[config.mk]
export PLATFORM = asap7
export DESIGN_NAME = bcd_down_counter60_flat
export DESIGN_NICKNAME = d
export VERILOG_FILES = /design/src/rtl/bcd_down_counter60_if.sv /design/src/rtl/bcd_down_counter60.sv /design/src/flat_wrapper.sv
export SDC_FILE = /design/constraint.sdc
export NUM_CORES = 1
export LEC_CHECK = 0
export BUFFER_PORTS_ARGS = -buffer_cell BUFx2_ASAP7_75t_R
export CORE_MARGIN = 1
export CORE_UTILIZATION = 55
export CORNER = BC
export CTS_CLUSTER_SIZE = 30
export DETAILED_ROUTE_END_ITERATION = 8
export PLACE_DENSITY = 0.88
export SYNTH_ARGS = -nofsm -noshare
export SYNTH_HDL_FRONTEND = slang
export SYNTH_SLANG_ARGS = --single-unit
export TNS_END_PERCENT = 5
[constraint.sdc]
# times in ps, capacitances in fF
create_clock -name clkin -period 340 [get_ports clkin]
set_input_delay 17 -clock clkin [delete_from_list [all_inputs] [get_ports clkin]]
set_output_delay 17 -clock clkin [all_outputs]
set_load 1 [all_outputs]
[src/rtl/bcd_down_counter60_if.sv]
// Control and digit bus for the two-digit BCD down-counter.
// master drives load/run/tick and reads digits; slave is the counter itself.
interface bcd_down_counter60_if;
    logic       run;
    logic       tick;
    logic       load;
    logic [3:0] load_low;
    logic [3:0] load_high;
    logic [3:0] low;
    logic [3:0] high;
    logic       bo;
    logic       zero;
    logic       done;
    logic       load_err;

    modport master (
        output run, tick, load, load_low, load_high,
        input  low, high, bo, zero, done, load_err
    );

    modport slave (
        input  run, tick, load, load_low, load_high,
        output low, high, bo, zero, done, load_err
    );
endinterface

[src/rtl/bcd_down_counter60.sv]
// Two-digit BCD down-counter with preset load and borrow output for chaining.
// Optional macro TICK_DIV_EN: replaces the tick port with an internal
// prescaler that fires once every TICK_DIV clkin cycles while running.
//
// state | meaning
// IDLE  | holding value, waiting for run
// RUN   | decrementing on each effective tick
// DONE  | reached 00 with WRAP=0; only a valid load or rst leaves
module bcd_down_counter60 #(
    parameter int MODULUS  = 60,
    parameter bit WRAP     = 1'b1,
    parameter int TICK_DIV = 50000000
) (
    input  logic                     clkin,
    input  logic                     rst,
    bcd_down_counter60_if.slave      bus
);
    typedef enum logic [1:0] {IDLE = 2'd0, RUN = 2'd1, DONE = 2'd2} state_t;

    localparam logic [3:0] MAX_LO = 4'((MODULUS - 1) % 10);
    localparam logic [3:0] MAX_HI = 4'((MODULUS - 1) / 10);
    localparam logic [7:0] MOD_V  = 8'(MODULUS);

    state_t     state, state_nx;
    logic [3:0] low, low_nx;
    logic [3:0] high, high_nx;
    logic       bo, bo_nx;
    logic       load_err, err_nx;
    logic       load_ok;
    logic       tick_eff;
    logic [7:0] load_val;

    assign load_val = ({4'd0, bus.load_high} * 8'd10) + {4'd0, bus.load_low};
    assign load_ok  = (bus.load_low <= 4'd9) && (bus.load_high <= 4'd9) && (load_val < MOD_V);

`ifdef TICK_DIV_EN
    logic [31:0] presc;

    assign tick_eff = (state == RUN) && (presc == 32'(TICK_DIV - 1));

    // Prescaler runs only in RUN and restarts on any exit from RUN or a valid load.
    always_ff @(posedge clkin) begin
        if (rst) begin
            presc <= '0;
        end else if (state != RUN || (bus.load && load_ok)) begin
            presc <= '0;
        end else if (presc == 32'(TICK_DIV - 1)) begin
            presc <= '0;
        end else begin
            presc <= presc + 32'd1;
        end
    end
`else
    assign tick_eff = bus.tick;
`endif

    // State, digits and pulse outputs registered together.
    always_ff @(posedge clkin) begin
        if (rst) begin
            state    <= IDLE;
            low      <= 4'd0;
            high     <= 4'd0;
            bo       <= 1'b0;
            load_err <= 1'b0;
        end else begin
            state    <= state_nx;
            low      <= low_nx;
            high     <= high_nx;
            bo       <= bo_nx;
            load_err <= err_nx;
        end
    end

    // Next state and digits: load takes priority over counting.
    always_comb begin
        state_nx = state;
        low_nx   = low;
        high_nx  = high;
        bo_nx    = 1'b0;
        err_nx   = 1'b0;
        if (bus.load) begin
            if (load_ok) begin
                low_nx  = bus.load_low;
                high_nx = bus.load_high;
                if (state == DONE) state_nx = IDLE;
            end else begin
                err_nx = 1'b1;
            end
        end else begin
            case (state)
                IDLE: if (bus.run) state_nx = RUN;
                RUN: begin
                    if (!bus.run) begin
                        state_nx = IDLE;
                    end else if (tick_eff) begin
                        if (low != 4'd0) begin
                            low_nx = low - 4'd1;
                            // Reaching 00 by decrement ends a one-shot countdown.
                            if (!WRAP && low == 4'd1 && high == 4'd0) begin
                                bo_nx    = 1'b1;
                                state_nx = DONE;
                            end
                        end else if (high != 4'd0) begin
                            low_nx  = 4'd9;
                            high_nx = high - 4'd1;
                        end else if (WRAP) begin
                            low_nx  = MAX_LO;
                            high_nx = MAX_HI;
                            bo_nx   = 1'b1;
                        end else begin
                            state_nx = DONE;
                        end
                    end
                end
                default: ;
            endcase
        end
    end

    assign bus.low      = low;
    assign bus.high     = high;
    assign bus.bo       = bo;
    assign bus.load_err = load_err;
    assign bus.done     = (state == DONE);
    assign bus.zero     = (low == 4'd0) && (high == 4'd0);
endmodule

[src/flat_wrapper.sv]
// flat-port wrapper written by rule: the top's interface ports become plain ports
module bcd_down_counter60_flat 
#(
    parameter int MODULUS  = 60,
    parameter bit WRAP     = 1'b1,
    parameter int TICK_DIV = 50000000
)
  (clkin, rst, bus_run, bus_tick, bus_load, bus_load_low, bus_load_high, bus_low, bus_high, bus_bo, bus_zero, bus_done, bus_load_err);
  bcd_down_counter60_if bus_i ();
  input  logic clkin;
  input  logic rst;
  input wire logic [$bits(bus_i.run)-1:0] bus_run;
  input wire logic [$bits(bus_i.tick)-1:0] bus_tick;
  input wire logic [$bits(bus_i.load)-1:0] bus_load;
  input wire logic [$bits(bus_i.load_low)-1:0] bus_load_low;
  input wire logic [$bits(bus_i.load_high)-1:0] bus_load_high;
  output wire logic [$bits(bus_i.low)-1:0] bus_low;
  output wire logic [$bits(bus_i.high)-1:0] bus_high;
  output wire logic [$bits(bus_i.bo)-1:0] bus_bo;
  output wire logic [$bits(bus_i.zero)-1:0] bus_zero;
  output wire logic [$bits(bus_i.done)-1:0] bus_done;
  output wire logic [$bits(bus_i.load_err)-1:0] bus_load_err;
  assign bus_i.run = bus_run;
  assign bus_i.tick = bus_tick;
  assign bus_i.load = bus_load;
  assign bus_i.load_low = bus_load_low;
  assign bus_i.load_high = bus_load_high;
  assign bus_low = bus_i.low;
  assign bus_high = bus_i.high;
  assign bus_bo = bus_i.bo;
  assign bus_zero = bus_i.zero;
  assign bus_done = bus_i.done;
  assign bus_load_err = bus_i.load_err;
  bcd_down_counter60 #(.MODULUS(MODULUS), .WRAP(WRAP), .TICK_DIV(TICK_DIV)) u_core (.clkin(clkin), .rst(rst), .bus(bus_i));
endmodule
Word level (Yosys, flattened, before mapping)

Cells that the tools add are included.

$add $sub $neg: 3
Multiply operators: 1
Div/mod/pow operators: 0
Magnitude comparators: 3
Equal/unequal tests: 7
Shift-type cells: 0
Mux-type cells: 21
Bitwise logic cells: 4
Reduce and logical (&&, ||, !) cells: 17

Operators by type and width:

| cell                                                       | count |
|---|---|
| two-way mux 4 bit                                          | 13 |
| two-way mux 2 bit                                          | 5 |
| AND reduction 5 bit                                        | 2 |
| adder 8 x 4 -> 8 bit                                       | 1 |
| less-or-equal comparator 4 bit, second input constant      | 2 |
| logical NOT 4 bit                                          | 2 |
| less-than comparator 8 x 6 -> 1 bit, second input constant | 1 |
| nonzero test 4 bit                                         | 2 |
| subtractor 4 x 1 -> 4 bit, second input constant           | 2 |
| multiplier 4 x 3 -> 7 bit, second input constant           | 1 |
| inequality test 3 bit, second input constant               | 2 |
| nonzero test 2 bit                                         | 3 |
| OR reduction 6 bit                                         | 1 |
| inequality test 2 x 1 -> 1 bit, second input constant      | 2 |
| NOT 1 bit                                                  | 4 |
| case mux 2 bit (2 select lines)                            | 1 |
| AND reduction 4 bit                                        | 1 |
| logical AND 1 bit                                          | 3 |
| nonzero test 3 bit                                         | 1 |
| == test 2 x 1 -> 1 bit, second input constant              | 1 |
| == test 2 bit, second input constant                       | 1 |
| logical NOT 2 bit                                          | 1 |
| two-way mux 1 bit                                          | 2 |
| inequality test 2 bit, second input constant               | 1 |
| OR reduction 2 bit                                         | 1 |

Bits in registers: 12
Latch bits: 0
Bits in writable memories: 0
ROM bits: 0
Input port bits: 13
Memories: 0

Longest topological paths before layout

Gate-level depths: netlist (run 1).

Depth after elaboration: 7
Mapped depth: 5
Mapped depth without buffers: 4

Least setup slack after synthesis (run 1)

No wires, ideal clock.

Path type: register to register
Start point: register u_core.low[0], in the netlist u_core.bus.low[0]
End point: register u_core.high[2], in the netlist u_core.bus.high[2]
Setup time: 15.3 ps
Arrival time: 151.2 ps
Data required time: 324.7 ps
Path slack: 173.5 ps
Stages on the path, launching flop included: 5
Buffers on the path: 0
Period minus slack after synthesis: 166.5 ps
Cells stage by stage: DFFHQNx1 -> AND4x2 -> AND5x2 -> OR2x2 -> AO32x2

Cells in the longest elaborated chain, start to end: 3

Ends and longest elaborated chain:

| element                                | RTL line                 | source |
|---|---|---|
| start: declaration                     | bcd_down_counter60.sv:25 | `logic [3:0] low, low_nx;` |
| start signal: assignment               | bcd_down_counter60.sv:67 | `low <= low_nx;` |
| nonzero test 4 bit                     | bcd_down_counter60.sv:96 | `if (low != 4'd0) begin` |
| inequality test 2 bit (no source line) | --                       |  |
| AND reduction 5 bit (no source line)   | --                       |  |
| end signal: assignment                 | bcd_down_counter60.sv:68 | `high <= high_nx;` |
| end: declaration                       | bcd_down_counter60.sv:26 | `logic [3:0] high, high_nx;` |

Every way passes these cells.
A chain may end at the register's enable or synchronous reset.

Worst setup path after layout (run 1)

Start point: register u_core.low[0], in the netlist u_core.bus.low[0]
End point: register u_core.high[0], in the netlist u_core.bus.high[0]

Same word-level chain as after synthesis.

==> impl_metrics.ini, run 1 <==
[placement]
placed_area_um2 = 12.7
pre_cts_ws_ps = 168
dp_hpwl_um = 181
gp_congestion = 0.495
port_buffers = 23

[final_layout]
diodes = 0
layout_commonest_cell = BUFx2
fill_cells = 103
finish.instance_area_um2 = 13.0
drive_gt1_share_pct = 40.5
area_delta_synth_final_pct = 22.6
fin_nets = 125
layout_common_cells = BUFx2 (27), INVx1 (19), DFFHQNx1 (11)

[critical_path]
reg2reg_depth = 4
cp_slowest_cell = DFFHQNx1
end_kind = flop
cp-start-kind = flop
worst-path-max-fanout = 5
arrival_ps = 193
r2r_slack_ps = 170
worstSetupPathType = reg2reg
cpPeakStageDelay_ps = 48
crit_required_ps = 363
crit_chain = AND4x2 > AND5x2 > OR2x2 > AO32x2

[yosys]
synth_top_area_cell = DFFHQNx1
netlist_instances = 88
ys_seq_elements = 11
syn_nets = 101
yosysUniqueCellTypes = 33
ys_seq_area_share_pct = 30.3
synth_top_area_share_pct = 30.3
synth_ff_type = DFFHQNx1
synthArstFlopShare_pct = 0
ys_warn_count = 1
avgSynthCellArea_um2 = 0.120
syn_area_um2 = 10.6
yosys-top-cells-area = DFFHQNx1 (30%), INVx1 (7.9%), OAI21x1 (5.5%)

[pwr]
pwr-share-comb_pct = 26.8
power.ir.vdd_worst_uv = 3790
sequentialPowerShare_pct = 45.8
p_leak_nw = 7.28
clockPowerShare_pct = 27.5
swShare_pct = 30.3
power_density_nw_per_um2 = 9240
finalPower_w = 0.000120
p_int_w = 0.0000835
p_sw_w = 0.0000363

[clocking]
path_clk_slew_ps = 16
htreeDepth = 1
clk_latency_ps = 30
clock-root-buffer = BUFx2
cts_sinks = 11
cts_buffers = 3
cts_setup_buffers = 0
cts_hold_buf = 0
postCtsResizedCells = 0
tritoncts = done
clk_path_buf_depth = 2

[timing]
tightest_slew_ps = 43.0
finalClockSkew_ps = 1.85
grt_setup_unrepaired = no
holdWs_ps = 2.22
final.setup.tns_ps = 0
finalSetupViolCount = 0
min_period_over_period_pct = 50.1
min_period_ps = 170
clock.fmax_mhz = 5870
slew_headroom_pct = 86.6
finalHoldViolCount = 0
drv_slew = 0
finalWorstSetupSlack_ps = 170

[worst_hold_path]
hold_path_class = in2reg
holdPathStages = 2

[routing]
wl_per_cell_um = 1.63
drc_errors = 0
via_per_inst = 6.77
dr.first_iter.drc_count = 15
route.vias.total = 954
wl_um = 230
postRouteAntennaNets = 0
drt_first_pass_iters = 2

[floorplanning]
die_y_um = 6.39
initial_core_util_pct = 60.5
core_um2 = 17.5
die_x_um = 6.39
die_area_um2 = 40.8
rows = 15
ioPinCount = 25

[status]
outcome = completed

[global_routing]
grt_pass1_vias = 867
grt_first_pass_wirelength_um = 357
grt_max_degree = 15
overflow = 0
grt_util_all_layers_pct = 7.03

[flow_run]
drv_cap = 0
cell usage after synthesis, types with 2 or more instances:
master,instances
NAND2x1,3
OAI21x1,5
DFFHQNx1,11
OA211x2,3
OR4x1,2
BUFx6f,2
AO22x1,3
OA21x2,2
INVx1,19
AO21x1,4
AND3x1,6
NOR2x1,4
AO32x2,2
OR2x2,3
kinds of logic (layout without fill, tap and decap cells):
| logic type | after synthesis | count (layout) | share of synthesized area [%] |
|---|---|---|---|
| buffers and inverters | 24 | 47 | 12.7 |
| and+or+nand+nor | 25 | 25 | 24.4 |
| other | 1 | 1 | 0.413 |
| DFF | 11 | 11 | 30.3 |
| AOI/OAI and AO/OA | 27 | 27 | 32.2 |
critical path, delay by kind of cell, from the launching register on:
family             cells  cell delay, ps
and+or+nand+nor        3              93
DFF                    1              48
AOI/OAI and AO/OA      1              21
final timing paths:
path	startpoint	to
worst max-delay path	u_core.bus.low[0]	u_core.bus.high[0]
worst min-delay path	rst	u_core.bus.load_err
worst max register to register	u_core.bus.low[0]	u_core.bus.high[0]
worst min register to register	u_core.bus.high[3]	u_core.bus.high[3]
power groups by stage:
| stage | Clock [W] | Sequential [W] | Combinational [W] |
|---|---|---|---|
| after floorplan | 0 | 0.0000560 | 0.0000239 |
| after global placement | 0 | 0.0000563 | 0.0000316 |
| after detailed placement | 0 | 0.0000564 | 0.0000320 |
| after CTS | 0.0000328 | 0.0000548 | 0.0000320 |
| after global routing | 0.0000341 | 0.0000549 | 0.0000333 |
| final | 0.0000329 | 0.0000548 | 0.0000321 |
layout make-up:
type | instances | area (um2) | share of cell area (%)
Tie cell | 1 | 0.0437 | 0.337
Inverter | 20 | 0.889 | 6.85
Multi-Input combinational cell | 52 | 5.99 | 46.2
Tap cell | 30 | 0.875 | 6.74
Timing Repair Buffer | 23 | 1.68 | 12.9
Sequential cell | 11 | 3.21 | 24.7
Clock buffer | 4 | 0.292 | 2.25
routing by layer:
layer | wire, um | track usage, % | share of wire (%)
M5 | 18 | 3.96 | 7.8
M3 | 110 | 14.3 | 48
M4 | 23 | 3.37 | 10
M2 | 78 | 12.9 | 34
M6 | 0 | 0 | 0
M7 | 0 | 0 | 0
through the flow:
stage	instances	util, %
6_report	141	74.2
2_1_floorplan	88	-
3_3_place_gp	137	72.5
3_5_place_dp	137	72.5
4_1_cts	141	74.2
5_1_grt	141	74.2
sequential cells by signal, indices dropped and copies added (netlist names):
signal               cells
u_core.bus.bo            1
u_core.bus.high          4
u_core.bus.load_err      1
u_core.bus.low           4
u_core.state             1
Note: power is estimated with default switching activity, not from simulation.
==> inputs of run 2 (changes only) <==
CORE_UTILIZATION = 51   (was 55)
PLACE_DENSITY = 0.83   (was 0.88)
clock period = 160 ps   (was 340 ps; I/O delays follow)
==> run 2 against run 1 <==
Net effect:
- clock-buffer cell count did not move
- wire length fell by 3.0%
- first-iteration DRC count shrank 53%
- sequential power grew 110%
- non-clock buffer count up 10
- global-route usage shrank 0.16 points
- clock power up 110%
- sequential share of layout area is 1.6 points lower
- total power rose by 120%
- largest cell class unchanged
==> impl_metrics.ini, run 2 (synthesis gave the netlist of run 1 again) <==
[status]
outcome = completed

[timing]
finalWorstSetupSlack_ps = 3.53
min_period_ps = 156
min_period_over_period_pct = 97.8
finalClockSkew_ps = 1.55
slew_headroom_pct = 87.4
grt_setup_unrepaired = no
finalHoldViolCount = 0
drv_slew = 0
tightest_slew_ps = 40.4
finalSetupViolCount = 0
clock.fmax_mhz = 6390

[final_layout]
layout_commonest_cell = BUFx2
reg.largest.list = u_core.bus.high x4, u_core.bus.low x4
fill_cells = 111
diodes = 0
layout_common_cells = BUFx2 (29), INVx1 (19), DFFHQNx1 (11)
drive_gt1_share_pct = 45.5
finish.instance_area_um2 = 13.9
utilization_pct = 71.7
area_delta_synth_final_pct = 31.1
fin_nets = 135

[global_routing]
overflow = 0
grt_first_pass_wirelength_um = 376
grt_max_degree = 9
grt_pass1_vias = 940
grt_util_all_layers_pct = 6.88

[floorplanning]
core_um2 = 19.4
die_x_um = 6.56
initial_core_util_pct = 54.7
die_area_um2 = 43.0
die_y_um = 6.56
ioPinCount = 25
rows = 16

[routing]
wl_um = 223
dr_wl_m4_um = 23
drc_errors = 0
route.vias.total = 921
dr.first_iter.drc_count = 7
m3_length_um = 112
drt_first_pass_iters = 3
top_layer_used = M5
postRouteAntennaNets = 0
wl_per_cell_um = 1.46
wl_m2_um = 76
via_per_inst = 6.02

[critical_path]
reg2reg_to = u_core.bus.high[0]
crit_path_end = u_core.bus.high[0]
r2r_slack_ps = 4
cp-start-kind = flop
end_kind = flop
r2r-start = u_core.bus.low[1]
arrival_ps = 179
crit_start = u_core.bus.low[1]
worstSetupPathType = reg2reg
crit_required_ps = 183
worst-path-max-fanout = 5
reg2reg_depth = 4

[pwr]
p_leak_nw = 8.26
power_density_nw_per_um2 = 18700
power.ir.vdd_worst_uv = 6080
finalPower_w = 0.000259

[placement]
pre_cts_ws_ps = 1.71
placed_area_um2 = 13.3
gp_congestion = 0.479
dp_hpwl_um = 183
port_buffers = 23

[clocking]
postCtsResizedCells = 0
tritoncts = done
clk_latency_ps = 29
clock-root-buffer = BUFx2
cts_sinks = 11
cts_buffers = 3
htreeDepth = 1
path_clk_slew_ps = 15
clk_path_buf_depth = 2

[worst_hold_path]
hold_path_class = in2reg
holdPathStages = 3

[flow_run]
drv_cap = 0
[run 2: power by group]
| part | internal [W] | total [W] | switching, W |
|---|---|---|---|
| logic | 0.0000390 | 0.0000756 | 0.0000367 |
| registers | 0.000111 | 0.000116 | 0.00000495 |
| clock network | 0.0000331 | 0.0000680 | 0.0000349 |
[run 2: timing repair]
action / 4_1_cts / 5_1_grt
hold endpoints to repair: 2 / 0
hold buffers: 2 / 0
setup buffers: 2 / 1
pin swaps: 1 / 1
endpoints found under the setup margin: 1 / 1
[run 2: worst min path at each step]
stage,end,start,slack (ps)
CTS,u_core.bus.low[0],bus_load_low[0],3
global placement,u_core.bus.load_err,rst,27
detailed placement,u_core.bus.load_err,rst,27
finish,u_core.bus.low[0],bus_load_low[0],3
floorplan,u_core.bus.load_err,bus_load_low[3],15
global route,u_core.bus.low[0],bus_load_low[0],3
[run 2: critical path, cell delays in order, from the launching register on]
cell	delay, ps
DFFHQNx1	40
AND4x2	34
AND5x2	32
OR2x2	22
AO32x2	21
[run 2: layout make-up]
type / count / area [um2] / share of cell area (%)
Tie cell: 1 / 0.0437 / 0.315
Multi-Input combinational cell: 52 / 5.99 / 43.2
Clock buffer: 4 / 0.292 / 2.10
Inverter: 20 / 0.889 / 6.41
Tap cell: 32 / 0.933 / 6.72
Sequential cell: 11 / 3.21 / 23.1
Timing Repair Buffer: 33 / 2.52 / 18.2
[run 2: metrics by stage]
step / setup TNS (ps) / hold WS (ps) / cells
floorplan: -2.25 / 15.4 / 88
detailed placement: 0 / 26.7 / 145
finish: 0 / 3.06 / 153
global route: 0 / 3.02 / 153
global placement: 0 / 26.8 / 145
CTS: 0 / 2.87 / 153
[run 2: per-layer routing]
| layer | global-route usage (%) | vias up |
|---|---|---|
| M3 | 13.8 | 54 |
| M6 | 0 | 0 |
| M1 | - | 373 |
| M4 | 3.96 | 16 |
| M2 | 13.2 | 478 |
| M7 | 0 | - |
| M5 | 2.64 | 0 |
==> inputs of run 3 (changes only) <==
CORE_MARGIN = 1.5   (was 1)
CORE_UTILIZATION = 50   (was 51)
PLACE_DENSITY = 0.81   (was 0.83)
==> run 3 against run 2 <==
Net effect:
- die area rose by 34%
- critical path depth did not move
- cell count rose by 2.0%
- worst setup slack got worse by 0.88 ps
- register-to-register slack improved by 3 ps
- maximum frequency fell by 0.56%
- largest cell class unchanged
- largest power group unchanged
==> impl_metrics.ini, run 3 (synthesis gave the netlist of run 1 again) <==
[floorplanning]
core_um2 = 19.6
die_x_um = 7.60
die_area_um2 = 57.8
initial_core_util_pct = 54.0
die_y_um = 7.60
rows = 16
ioPinCount = 25

[final_layout]
area_delta_synth_final_pct = 34.3
diodes = 0
finish.instance_area_um2 = 14.2
layout_common_cells = BUFx2 (28), INVx1 (19), BUFx3 (11), DFFHQNx1 (11), AND3x1 (6)
regArea_um2 = 3.21
drive_gt1_share_pct = 46.8
finalNonFillerCells = 156
layout_commonest_cell = BUFx2
fill_cells = 120
fin_nets = 138
reg.largest.list = u_core.bus.high x4, u_core.bus.low x4
multi_input_area_um2 = 5.99

[placement]
place_inst = 146
gp_congestion = 0.482
port_buffers = 23
dp_hpwl_um = 208
placed_area_um2 = 13.4

[routing]
dr.first_iter.drc_count = 15
drc_errors = 0
drt_first_pass_iters = 2
via_per_inst = 6.13
wl_um = 256
wl_m2_um = 93
wl_per_cell_um = 1.64
dr_wl_m4_um = 27
postRouteAntennaNets = 0
route.vias.total = 957
m3_length_um = 125

[timing]
min_period_ps = 157
finalClockSkew_ps = 2.03
drv_slew = 0
slew_headroom_pct = 86.7
clock.fmax_mhz = 6350
holdWs_ps = 4.67
final.setup.tns_ps = 0
min_period_over_period_pct = 98.3
grt_setup_unrepaired = yes
finalSetupViolCount = 0
tightest_slew_ps = 42.7
finalHoldViolCount = 0

[pwr]
swShare_pct = 29.7
clockPowerShare_pct = 25.9
p_int_w = 0.000189
power_density_nw_per_um2 = 18900
p_leak_nw = 8.82
finalPower_w = 0.000269
power.ir.vdd_worst_uv = 7360
p_sw_w = 0.0000798
sequentialPowerShare_pct = 42.5
pwr-share-comb_pct = 31.6

[clocking]
clock-root-buffer = BUFx2
path_clk_slew_ps = 15
clk_latency_ps = 30
htreeDepth = 1
cts_buffers = 3
tritoncts = done
cts_sinks = 11
clk_path_buf_depth = 2

[critical_path]
worst-path-max-fanout = 3
arrival_ps = 149
reg2reg_depth = 6
end_kind = primary output
worstSetupPathType = reg2out
cp-start-kind = flop
crit_required_ps = 152
r2r_slack_ps = 6

[flow_run]
drv_cap = 0

[status]
outcome = completed

[worst_hold_path]
hold_path_class = in2reg
holdPathStages = 3

[global_routing]
overflow = 0
grt_util_all_layers_pct = 5.55
grt_max_degree = 10
grt_first_pass_wirelength_um = 410
grt_pass1_vias = 910
run 3: layout make-up:
type	instances	share of cell area, %
Clock buffer	4	2.05
Inverter	20	6.26
Multi-Input combinational cell	52	42.2
Sequential cell	11	22.6
Tap cell	32	6.56
Tie cell	1	0.308
Timing Repair Buffer	36	20.1
run 3: worst paths after layout:
check                                         from                 end
worst max-delay path             u_core.bus.low[2]            bus_zero
worst min register to register  u_core.bus.high[3]  u_core.bus.high[3]
worst min-delay path               bus_load_low[0]   u_core.bus.low[0]
worst max register to register   u_core.bus.low[2]   u_core.bus.low[3]
run 3: critical path: stages (launching register included):
cell,delay [ps]
DFFHQNx1,41
AND4x2,31
BUFx6f,14
AND3x1,20
BUFx3,14
run 3: power groups by stage:
stage / Combinational (W) / Sequential, W / Clock (W)
2_1_floorplan: 0.0000507 / 0.000119 / 0
3_3_place_gp: 0.0000758 / 0.000118 / 0
3_5_place_dp: 0.0000765 / 0.000118 / 0
4_1_cts: 0.0000794 / 0.000114 / 0.0000686
5_1_grt: 0.0000883 / 0.000114 / 0.0000730
6_report: 0.0000848 / 0.000114 / 0.0000697
run 3: routing by layer:
metal / share of wire [%] / vias to the layer above / GRT usage (%)
M7: 0 / - / 0
M6: 0 / 0 / 0
M1: - / 379 / -
M5: 3.5 / 0 / 1.81
M3: 49 / 62 / 10.9
M2: 36 / 500 / 11.9
M4: 11 / 16 / 2.49
run 3: repair_timing:
item | 4_1_cts | 5_1_grt
endpoints found under the setup margin | 1 | 1
gates cloned | 0 | 0
pin swaps | 0 | 1
resized for setup | 0 | 2
hold endpoints to repair | 2 | 0
hold buffers | 2 | 0
setup buffers | 2 | 2
run 3: per-stage QoR:
step           util (%)  worst slack, ps
6_report           72.5             2.64
5_1_grt            72.5            -2.47
4_1_cts            71.3            0.745
3_5_place_dp       68.2             1.06
3_3_place_gp       68.2             3.63
2_1_floorplan         -            -1.20
